==> src/rtl/match_window_counter.sv <==
// Match window counter.
// Consumes the serial sequence detector's match samples and counts the matches
// seen over a window of WINDOW_LEN qualified bits. The window is opened by
// frame_start. The total is then offered on a valid/ready port, together with
// a saturation flag. Samples that arrive while no window is open are discarded
// and reported on the dropped pulse.
module match_window_counter #(
    parameter int WINDOW_LEN = 12,
    parameter int CNT_WIDTH  = 4
) (
    input  logic                 clk,
    input  logic                 rst,
    input  logic                 frame_start,
    input  logic                 match_valid,
    input  logic                 match,
    input  logic                 count_ready,
    output logic [CNT_WIDTH-1:0] count,
    output logic                 count_valid,
    output logic                 overflow,
    output logic                 busy,
    output logic                 dropped
);

    localparam int BIT_W = (WINDOW_LEN > 1) ? $clog2(WINDOW_LEN) : 1;
    localparam logic [BIT_W-1:0]     LAST_BIT = BIT_W'(WINDOW_LEN - 1);
    localparam logic [CNT_WIDTH-1:0] CNT_MAX  = '1;

    typedef enum logic [1:0] {
        IDLE  = 2'd0,
        COUNT = 2'd1,
        HOLD  = 2'd2
    } state_t;

    state_t               state_q, state_d;
    logic [BIT_W-1:0]     bit_cnt_q, bit_cnt_d;
    logic [CNT_WIDTH-1:0] acc_q, acc_d;
    logic                 ovf_q, ovf_d;
    logic [CNT_WIDTH-1:0] count_q, count_d;
    logic                 overflow_q, overflow_d;
    logic                 count_valid_q, count_valid_d;
    logic                 busy_q, busy_d;
    logic                 dropped_q, dropped_d;
    logic                 start_window;
    logic                 last_bit;

    // Register all state and outputs. Reset abandons any open window at once.
    always_ff @(posedge clk or posedge rst) begin
        if (rst) begin
            state_q       <= IDLE;
            bit_cnt_q     <= '0;
            acc_q         <= '0;
            ovf_q         <= 1'b0;
            count_q       <= '0;
            overflow_q    <= 1'b0;
            count_valid_q <= 1'b0;
            busy_q        <= 1'b0;
            dropped_q     <= 1'b0;
        end else begin
            state_q       <= state_d;
            bit_cnt_q     <= bit_cnt_d;
            acc_q         <= acc_d;
            ovf_q         <= ovf_d;
            count_q       <= count_d;
            overflow_q    <= overflow_d;
            count_valid_q <= count_valid_d;
            busy_q        <= busy_d;
            dropped_q     <= dropped_d;
        end
    end

    // A new window can be started from IDLE or COUNT. A pending result in HOLD
    // is never overwritten.
    assign start_window = frame_start && (state_q != HOLD);
    assign last_bit     = (bit_cnt_q == LAST_BIT);

    // Next-state selection: open, complete and hand off windows.
    always_comb begin
        state_d = state_q;
        case (state_q)
            IDLE:    if (frame_start) state_d = COUNT;
            COUNT:   if (!frame_start && match_valid && last_bit) state_d = HOLD;
            HOLD:    if (count_ready) state_d = IDLE;
            default: state_d = IDLE;
        endcase
    end

    // Datapath and registered outputs: bit counting, saturating accumulation,
    // result capture at window end and the dropped-sample pulse.
    always_comb begin
        bit_cnt_d  = bit_cnt_q;
        acc_d      = acc_q;
        ovf_d      = ovf_q;
        count_d    = count_q;
        overflow_d = overflow_q;
        dropped_d  = 1'b0;
        if (start_window) begin
            bit_cnt_d = '0;
            acc_d     = '0;
            ovf_d     = 1'b0;
            if (match_valid) begin
                bit_cnt_d = BIT_W'(1);
                acc_d     = CNT_WIDTH'(match);
            end
        end else if ((state_q == COUNT) && match_valid) begin
            if (match) begin
                if (acc_q == CNT_MAX) begin
                    ovf_d = 1'b1;
                end else begin
                    acc_d = acc_q + 1'b1;
                end
            end
            if (last_bit) begin
                bit_cnt_d  = '0;
                count_d    = acc_d;
                overflow_d = ovf_d;
            end else begin
                bit_cnt_d = bit_cnt_q + 1'b1;
            end
        end else if (match_valid) begin
            dropped_d = 1'b1;
        end
        busy_d        = (state_d == COUNT);
        count_valid_d = (state_d == HOLD);
    end

    assign count       = count_q;
    assign count_valid = count_valid_q;
    assign overflow    = overflow_q;
    assign busy        = busy_q;
    assign dropped     = dropped_q;

endmodule

==> config.mk <==
export PLATFORM = ihp-sg13g2
export DESIGN_NAME = match_window_counter
export DESIGN_NICKNAME = d
export VERILOG_FILES = /design/src/rtl/match_window_counter.sv
export SDC_FILE = /design/constraint.sdc
export NUM_CORES = 1
export LEC_CHECK = 0
export BUFFER_PORTS_ARGS = -buffer_cell sg13g2_buf_2
export CORE_AREA = 20 20 83 86
export DETAILED_ROUTE_END_ITERATION = 16
export DIE_AREA = 0 0 103 106
export PLACE_DENSITY = 0.65
export SYNTH_ARGS = -nofsm -noshare
export SYNTH_HDL_FRONTEND = slang
export SYNTH_SLANG_ARGS = --single-unit
==> constraint.sdc <==
create_clock -name clk -period 2.1 [get_ports clk]
set_input_delay 0.42 -clock clk [delete_from_list [all_inputs] [get_ports clk]]
set_output_delay 0.42 -clock clk [all_outputs]
set_load 0.05 [all_outputs]
======== After elaboration in Yosys (flattened, before gate mapping) ========
Index checks and enable logic that the tools add are counted.
cells by class
  equality and inequality tests ........... 7
  multiplexer cells ....................... 20
  $add $sub $neg .......................... 2
  bitwise gates (word level) .............. 1
  reduce and logical (&&, ||, !) cells .... 8
operators by type and width
  kind                 count
  $mux 4               7
  $mux 1               9
  $add 4x1->4 const B  2
  $eq 4x4->1 const B   2
  $mux 2               3
  $pmux 2 s3           1
  $eq 2x1->1 const B   2
  $eq 2x2->1 const B   2
  $logic_and 1x1->1    4
  $reduce_and 3->1     1
  $logic_not 2->1      1
  $ne 2x2->1 const B   1
  $reduce_bool 2->1    1
  $logic_not 1->1      1
  $not 1->1            1
word-level totals
  register bits after elaboration ......... 19
  logic and storage cells ................. 47
  output and inout bits ................... 8
  input port bits ......................... 6

======== Depth between registers and ports, before layout ========
Gate-level depths: netlist of run 1.
  depth after elaboration ................. 6
  gate-level depth with buffers ........... 6
  gate-level depth less buffers ........... 5

======== Worst setup path after synthesis of run 1 ========
OpenSTA, ideal clock, no wires.
  path type ............................... input to register
  start ................................... in match_valid
  end ..................................... reg count_q[0] (netlist: count[0])
  arrival ................................. 1.088 ns
  stages on the path ...................... 5
  setup slack ............................. 0.888 ns
  required time ........................... 1.977 ns
  buffers on the path ..................... 1
  setup time .............................. 0.123 ns
  cell sequence ........................... nand3b_1 -> nor2_2 -> and2_1 -> buf_8 -> mux2_1
on the way
  cells in the longest elaborated chain, start to end .. 2
ends and longest elaborated chain
  element                            line  RTL
  start, declared                    14    input logic match_valid,
  $logic_and 1x1->1                  104   end else if ((state_q == COUNT) && match_valid) begin
  $reduce_and 3->1 (no source line)  --
  end signal, assigned               63    count_q <= count_d;
  end, declared                      38    logic [CNT_WIDTH-1:0] count_q, count_d;
Every way passes these cells.
A chain may end at the register's enable or synchronous reset.

======== Worst setup path after layout of run 1 ========
Same ends and word-level chain as after synthesis.

==> flow_summary.yaml, run 1 <==
run_status:
  status: "finished clean"
min_path:
  hold_path_depth: 2
  hp-start: "count[2]$_DFFE_PP0P_"
  min_path_type: "register to register"
  hold_end: "count[2]$_DFFE_PP0P_"
worst_setup_path:
  cp.required_ps: 2170
  worst-r2r-cell-count: 4
  ff2ff_setup_slack_ps: 870
  cp-start-kind: "input pin"
  arrival_ps: 1350
  r2r-start: "count_valid$_DFF_PP0_"
  worstPathMaxFanout: 8
  r2r_end: "count[0]$_DFFE_PP0P_"
  end_kind: "register"
  path_class: "input pin to register"
synth:
  synth_top_area_share_pct: 52.8
  synth_nets: 106
  synth_cell_types: 20
  synth_cells: 100
  synth_area_um2: 1580
  synth_top_area_cell: "dfrbpq_1"
  yosys-top-cells-count: "17 x dfrbpq_1, 16 x a21oi_1, 13 x o21ai_1, 10 x inv_1, 9 x nor2_1"
  yosysMostFrequentCell: "dfrbpq_1"
  synth-seq-area-share_pct: 52.8
  synth_seq_cells: 17
  yosys-top-cells-area: "dfrbpq_1 53%, a21oi_1 9.2%, o21ai_1 7.5%"
  yosysWarnings: 1
  ys.flop_type: "dfrbpq_1"
  syn_avg_cell_area_um2: 15.8
routing:
  drtPass1Iterations: 4
  drtIter0Drc: 35
  route.antenna.remaining_nets: 0
  viasPerCell: 5.82
  drc: 0
  metal4WireLength_um: 9
  routed_wl_um: 2550
  dr_wl_metal3_um: 1230
  wl_per_cell_um: 21.2
  vias: 698
  drt-metal2-wl_um: 1310
timing:
  slew_viol_final: 0
  fmaxAchievable_mhz: 780
  fin_crit_sh_pct: 61.0
  setup_slack_ps: 818
  hold_viol_final: 0
  drv_fanout: 0
  min_period_ps: 1280
  worstMarginPinSlew_ps: 224
  rsz0062_at_grt: "false"
  setup_tns_ps: 0
  slew_headroom_pct: 91.1
  setup_violations: 0
  holdWs_ps: 300
  clock_skew_ps: 3.23
floorplan:
  ioPinCount: 14
  core_um2: 3770
  dieWidth_um: 103
  start_util_pct: 41.8
  die_h_um: 106
  rows: 16
  n_tap_cell: 0
  die_area_um2: 10900
clock_tree:
  cts_sinks: 17
  numCtsBuffers: 5
  clk_latency_ps: 190
  cts_resized: 0
  cts_tree: "done"
  cts_setup_buffers: 0
  path_clk_slew_ps: 50
  ctsHoldBuffers: 0
  cts_htree_levels: 2
  cts_root_buffer: "buf_2"
  clock_path_buffers: 2
power_and_ir_drop:
  pwr_density_cell_nw_per_um2: 347
  ir_drop_v: 0.00221
  pwr-share-seq_pct: 73.8
  switchingPower_uw: 99.1
  total_power_uw: 602
  clockPowerShare_pct: 20.7
  p_sw_share_pct: 16.5
  p_comb_share_pct: 5.6
  p_leak_nw: 131
  internal-power_uw: 503
global_route:
  antenna_found_initial: 0
  track_usage_pct: 3.62
  overflow: 0
  grt_max_degree: 9
  grt_pass1_wl_um: 4170
  first_global_vias: 725
layout:
  antenna_cells: 0
  fillCellCount: 243
  final_util_pct: 45.9
  syn2layout_area_growth_pct: 9.90
  nets: 125
  drive_above_1_share_pct: 16.7
placed_design:
  post-place-ws_ps: 627
  portBuffers: 13
  place_congestion: 0.502
  post-dp-hpwl_um: 1990
flow_run:
  maxCapViolations: 0
## final cells by class
type	instances	area, µm²	area share (%)
Clock buffer	5	45.4	2.62
Sequential cell	17	833	48.1
Clock inverter	3	16.3	0.942
Timing Repair Buffer	15	132	7.64
Inverter	11	65.3	3.77
Multi-Input combinational cell	69	640	37.0
## state kept, by name (all words and copies together) (netlist names)
name         count
bit_cnt_q        4
count_valid      1
count            4
overflow         1
state_q          1
dropped          1
ovf_q            1
acc_q            4
## metrics by stage
step	cells	area, µm²
floorplan	100	1580
global placement	112	1670
detailed placement	112	1670
CTS	120	1730
global route	120	1730
finish	120	1730
## worst max path at each step
stage	slack [ps]	start	end	cells after the start
global placement	670	match_valid	count[0]$_DFFE_PP0P_	5
detailed placement	630	match_valid	count[1]$_DFFE_PP0P_	5
floorplan	890	match_valid	count[0]$_DFFE_PP0P_	5
finish	820	match_valid	count[0]$_DFFE_PP0P_	5
CTS	830	match_valid	count[0]$_DFFE_PP0P_	5
global route	780	match_valid	count[1]$_DFFE_PP0P_	5
## logic make-up (layout without fill, tap and decap cells)
logic type | Yosys count | count (layout) | share of synthesized area (%)
mux | 2 | 2 | 2.30
simple gates | 35 | 35 | 19.4
buf+inv | 14 | 34 | 6.56
compound gates | 32 | 32 | 18.9
flops | 17 | 17 | 52.8
## power groups by stage
stage / registers [mW] / clock network (mW) / logic, mW
after floorplan: 0.450 / 0 / 0.0229
after global placement: 0.450 / 0 / 0.0331
after detailed placement: 0.451 / 0 / 0.0336
after CTS: 0.444 / 0.128 / 0.0338
after global routing: 0.444 / 0.141 / 0.0382
final: 0.444 / 0.125 / 0.0335
## cell usage in the layout, fill, tap and decap left out, drive strengths merged
| cell type | n |
|---|---|
| a22oi | 2 |
| nor3 | 1 |
| o21ai | 13 |
| mux2 | 2 |
| nor2 | 10 |
| and2 | 6 |
| nand3b | 2 |
| nand2b | 4 |
| nand3 | 5 |
| and3 | 1 |
| nand2 | 4 |
| inv | 14 |
| nor2b | 2 |
| a21o | 1 |
| dfrbpq | 17 |
| a21oi | 16 |
| buf | 20 |
## routing by layer
metal / vias to the layer above / track usage (%) / share of wire, %
Metal1: 388 / - / -
Metal3: 6 / 5.92 / 48
Metal2: 304 / 9.01 / 52
Metal4: 0 / 0 / 0.35
Metal5: - / 0 / 0
## critical path, stage by stage
cell and delay, ps:
buf_2 90, nand3b_1 210, nor2_2 180, and2_1 250, mux2_1 200
Note: power is estimated with default switching activity, not from simulation.
==> inputs of run 2 (changes only) <==
Clock period 2.1 ns to 1.3 ns, I/O delays scaled along.
==> run 2 against run 1 <==
Highest routed layer unchanged. Critical path type is now register to register. Clock power grew 62%. First-iteration DRC count increased by 37%. Combinational power grew 72%.
==> flow_summary.yaml, run 2 (same netlist as run 1, synthesis figures left out) <==
timing:
  setup_slack_ps: 219
  drv_fanout: 0
  slew_headroom_pct: 93.0
  worstMarginPinSlew_ps: 176
  hold_viol_final: 0
  fin_crit_sh_pct: 83.1
  setup_tns_ps: 0
  setup_violations: 0
  fmaxAchievable_mhz: 925
  min_period_ps: 1080
  clock_skew_ps: 9.91
  rsz0062_at_grt: "false"
  slew_viol_final: 0
routing:
  drc: 0
  dr_wl_metal3_um: 1240
  drt-metal2-wl_um: 1380
  metal4WireLength_um: 14
  viasPerCell: 5.97
  route.antenna.remaining_nets: 0
  routed_wl_um: 2630
  wl_per_cell_um: 21.6
  drtPass1Iterations: 4
  drtIter0Drc: 48
  vias: 728
placed_design:
  placed_area_um2: 1690
  place_congestion: 0.494
  post-dp-hpwl_um: 2060
  place_inst: 114
  portBuffers: 13
  post-place-ws_ps: 233
global_route:
  first_global_vias: 708
  antenna_found_initial: 0
  grt_max_degree: 9
  overflow: 0
  track_usage_pct: 3.72
  grt_pass1_wl_um: 4280
layout:
  drive_above_1_share_pct: 17.2
  syn2layout_area_growth_pct: 10.9
  stdcell_count: 122
  final_cell_mix: "19 x buf_2, 17 x dfrbpq_1, 16 x a21oi_1, 13 x inv_1, 13 x o21ai_1"
  final_util_pct: 46.3
  antenna_cells: 0
  fin_area_um2: 1750
  nets: 127
  layout_commonest_cell: "buf_2"
floorplan:
  start_util_pct: 41.8
  dieWidth_um: 103
  core_um2: 3770
  die_h_um: 106
  die_area_um2: 10900
  ioPinCount: 14
  rows: 16
  n_tap_cell: 0
power_and_ir_drop:
  ir_drop_v: 0.00265
  pwr_density_cell_nw_per_um2: 558
  p_leak_nw: 128
run_status:
  status: "finished clean"
worst_setup_path:
  cp-start-kind: "register"
  critical_path_buf_inv_count: 0
  crit_chain: "nand2_1 -> nor3_1 -> and2_1 -> mux2_1"
  worstPathMaxFanout: 8
  cp.required_ps: 1370
  arrival_ps: 1150
  slowest_delay_ps: 240
  cp_top_family: "simple AND/OR/NAND/NOR gates"
  end_kind: "register"
  path_class: "register to register"
  crit_path_top_delay_cell: "dfrbpq_1"
clock_tree:
  cts_resized: 0
  numCtsBuffers: 5
  path_clk_slew_ps: 50
  cts_sinks: 17
  ctsHoldBuffers: 0
  cts_root_buffer: "buf_2"
  clock_path_buffers: 2
  clk_latency_ps: 190
  cts_tree: "done"
  cts_setup_buffers: 0
  cts_htree_levels: 2
min_path:
  min_path_type: "input pin to register"
flow_run:
  maxCapViolations: 0
## run 2: changes by cell type in the layout (fill, tap and decap cells not counted), sizes merged
cell,before,now
buf,20,22
## run 2: power breakdown
group | internal (mW) | switching, mW | total (mW)
Sequential | 0.709 | 0.00731 | 0.716
Combinational | 0.0212 | 0.0364 | 0.0577
Clock | 0.0832 | 0.119 | 0.202
## run 2: final cells by class
class                           count  area [µm²]
Sequential cell                    17         833
Clock buffer                        5        45.4
Multi-Input combinational cell     69         640
Fill cell                         251        2020
Inverter                           11        65.3
Timing Repair Buffer               17         149
Clock inverter                      3        16.3
## run 2: layer usage
metal / GRT usage (%) / share of wire (%) / up-vias
Metal5: 0 / 0 / -
Metal3: 6.32 / 47 / 8
Metal1: - / - / 393
Metal4: 0 / 0.53 / 0
Metal2: 8.92 / 53 / 327
## run 2: final timing paths
check / startpoint / endpoint / slack [ps] / depth (start not counted)
setup / recovery: bit_cnt_q[0]$_DFFE_PP0P_ / count[0]$_DFFE_PP0P_ / 220 / 4
hold / removal: count_ready / count_valid$_DFF_PP0_ / 240 / 2
setup reg to reg: bit_cnt_q[0]$_DFFE_PP0P_ / count[0]$_DFFE_PP0P_ / 220 / 4
hold reg to reg: count[2]$_DFFE_PP0P_ / count[2]$_DFFE_PP0P_ / 300 / 2
max in group asynchronous: rst / bit_cnt_q[0]$_DFFE_PP0P_ / 710 / 3
min in group asynchronous: rst / bit_cnt_q[3]$_DFFE_PP0P_ / 380 / 2
## run 2: stage by stage
stage          power, mW  hold slack, ps
3_5_place_dp       0.785             293
3_3_place_gp       0.783             281
6_report           0.976             245
4_1_cts            0.982             242
2_1_floorplan      0.764             268
5_1_grt             1.01             235
==> inputs of run 3 (changes only) <==
Settings changed: ABC_AREA from default to 1, PLACE_DENSITY 0.65 to 0.68.
Clock period 1.3 ns to 0.89 ns, I/O delays scaled along.
==> run 3 against run 2 <==
Hold slack got worse by 120 ps. Final cell count increased by 23%. Sequential share of layout area down 3.9 points. First-iteration DRC count up 42%. Clock power is 52% higher. Synthesized cell count up 10%. Die area unchanged. Sequential power grew 48%. Area after synthesis rose by 0.58%. Register-to-register slack worse by 170 ps. Clock skew about the same. Non-clock buffer count rose by 15. Critical endpoint is now overflow$_DFFE_PP0P_.
==> flow_summary.yaml, run 3 <==
run_status:
  status: "finished clean"
global_route:
  grt_max_degree: 9
  first_global_vias: 783
  overflow: 0
  track_usage_pct: 4.07
  grt_pass1_wl_um: 4570
  antenna_found_initial: 0
routing:
  drtPass1Iterations: 4
  wl_per_cell_um: 19.4
  routed_wl_um: 2910
  drtIter0Drc: 68
  drc: 0
  vias: 821
  route.antenna.remaining_nets: 0
  metal4WireLength_um: 133
  viasPerCell: 5.47
  dr_wl_metal3_um: 1100
  drt-metal2-wl_um: 1680
worst_setup_path:
  critical_path_buf_inv_count: 1
  crit_path_top_delay_cell: "dfrbpq_2"
  worstPathMaxFanout: 5
  arrival_ps: 910
  cp_top_family: "simple AND/OR/NAND/NOR gates"
  crit_chain: "nand2_2 -> inv_1 -> nand3_1 -> nor2_2 -> nand2_1 -> o21ai_1"
  slowest_delay_ps: 210
  end_kind: "register"
  path_class: "register to register"
  cp.required_ps: 960
  cp-start-kind: "register"
synth:
  yosys-top-cells-area: "dfrbpq_1 53%, nand2_1 13%, nor2_1 5.9%"
  synth_area_um2: 1590
  yosysMostFrequentCell: "nand2_1"
  synth_seq_cells: 17
  synth_cell_types: 18
  yosysWarnings: 1
  syn_avg_cell_area_um2: 14.4
  synth_top_area_share_pct: 52.5
  synth-seq-area-share_pct: 52.5
  synth_nets: 116
  yosys-top-cells-count: "28 x nand2_1, 17 x dfrbpq_1, 13 x inv_1, 13 x nor2_1, 9 x o21ai_1"
  synth_top_area_cell: "dfrbpq_1"
  synth_cells: 110
  ys.flop_type: "dfrbpq_1"
timing:
  setup_tns_ps: 0
  hold_viol_final: 0
  min_period_ps: 840
  fmaxAchievable_mhz: 1190
  setup_slack_ps: 50.5
  worstMarginPinSlew_ps: 227
  drv_fanout: 0
  clock_skew_ps: 9.52
  fin_crit_sh_pct: 94.3
  rsz0062_at_grt: "true"
  setup_violations: 0
  slew_headroom_pct: 90.9
  holdWs_ps: 123
  slew_viol_final: 0
layout:
  drive_above_1_share_pct: 20.7
  nets: 155
  layout_commonest_cell: "nand2_1"
  fillCellCount: 232
  syn2layout_area_growth_pct: 21.1
  antenna_cells: 0
  final_cell_mix: "27 x nand2_1, 20 x buf_2, 17 x buf_1, 16 x inv_1, 14 x dfrbpq_1"
  final_util_pct: 50.9
power_and_ir_drop:
  pwr_density_cell_nw_per_um2: 789
  p_leak_nw: 123
  ir_drop_v: 0.00543
  total_power_mw: 1.51
clock_tree:
  numCtsBuffers: 5
  clk_latency_ps: 200
  cts_tree: "done"
  cts_root_buffer: "buf_2"
  ctsHoldBuffers: 0
  clock_path_buffers: 2
  cts_sinks: 17
  path_clk_slew_ps: 60
  cts_htree_levels: 2
placed_design:
  post-dp-hpwl_um: 2270
  portBuffers: 13
  place_congestion: 0.458
  post-place-ws_ps: 8.07
min_path:
  min_path_type: "input pin to register"
floorplan:
  core_um2: 3770
  n_tap_cell: 0
  rows: 16
  die_h_um: 106
  start_util_pct: 42.0
  ioPinCount: 14
  die_area_um2: 10900
  dieWidth_um: 103
flow_run:
  maxCapViolations: 0
==> run 3: worst paths after layout <==
kind	start	end	slack (ps)	cells after the start
min	count_ready	count_valid$_DFF_PP0_	120	2
max	bit_cnt_q[0]$_DFFE_PP0P_	overflow$_DFFE_PP0P_	50	6
max in group asynchronous	rst	dropped$_DFF_PP0_	410	3
min in group asynchronous	rst	state_q[0]$_DFF_PP0_	360	3
max reg2reg	bit_cnt_q[0]$_DFFE_PP0P_	overflow$_DFFE_PP0P_	50	6
min reg2reg	count[3]$_DFFE_PP0P_	count[3]$_DFFE_PP0P_	300	2
==> run 3: repair_timing <==
item,in CTS,in global routing
setup endpoints to repair,3,13
resized for setup,0,4
pin swaps,1,1
setup buffers,1,2
cloned,0,0
==> run 3: cell families after synthesis <==
kind of cell    after synthesis  synth area share (%)
compound gates               18                  10.6
buf+inv                      14                  5.15
flops                        17                  52.5
simple gates                 59                  29.9
xor+xnor                      2                  1.83
==> run 3: metrics by stage <==
step                area, µm²  std cells
floorplan                1590        110
global placement         1830        139
detailed placement       1830        139
CTS                      1890        148
global route             1920        150
finish                   1920        150
==> run 3: worst reg2reg max path, stage delays in order (launching register included) <==
cell and delay, ps:
dfrbpq_2 210, nand2_2 70, inv_1 50, nand3_1 120, nor2_2 140, nand2_1 70, o21ai_1 40
==> run 3: report_power, final <==
group,internal [mW],switching [mW],total (mW)
clock network,0.122,0.185,0.307
registers,1.05,0.0139,1.06
logic,0.0577,0.0879,0.146
==> run 3: layer usage <==
metal / vias to the layer above / global-route usage [%] / share of wire [%]
Metal1: 440 / - / -
Metal2: 348 / 11.8 / 58
Metal3: 33 / 5.43 / 38
Metal4: 0 / 0 / 4.6
Metal5: - / 0 / 0
==> run 3: cell type report <==
cell class	count	area, µm²	share of cell area (%)
clock buffer	5	45.4	2.36
multi-input combinational	79	679	35.3
inverter	14	81.6	4.25
clock inverter	3	16.3	0.851
sequential	17	838	43.7
timing repair buffer	32	259	13.5
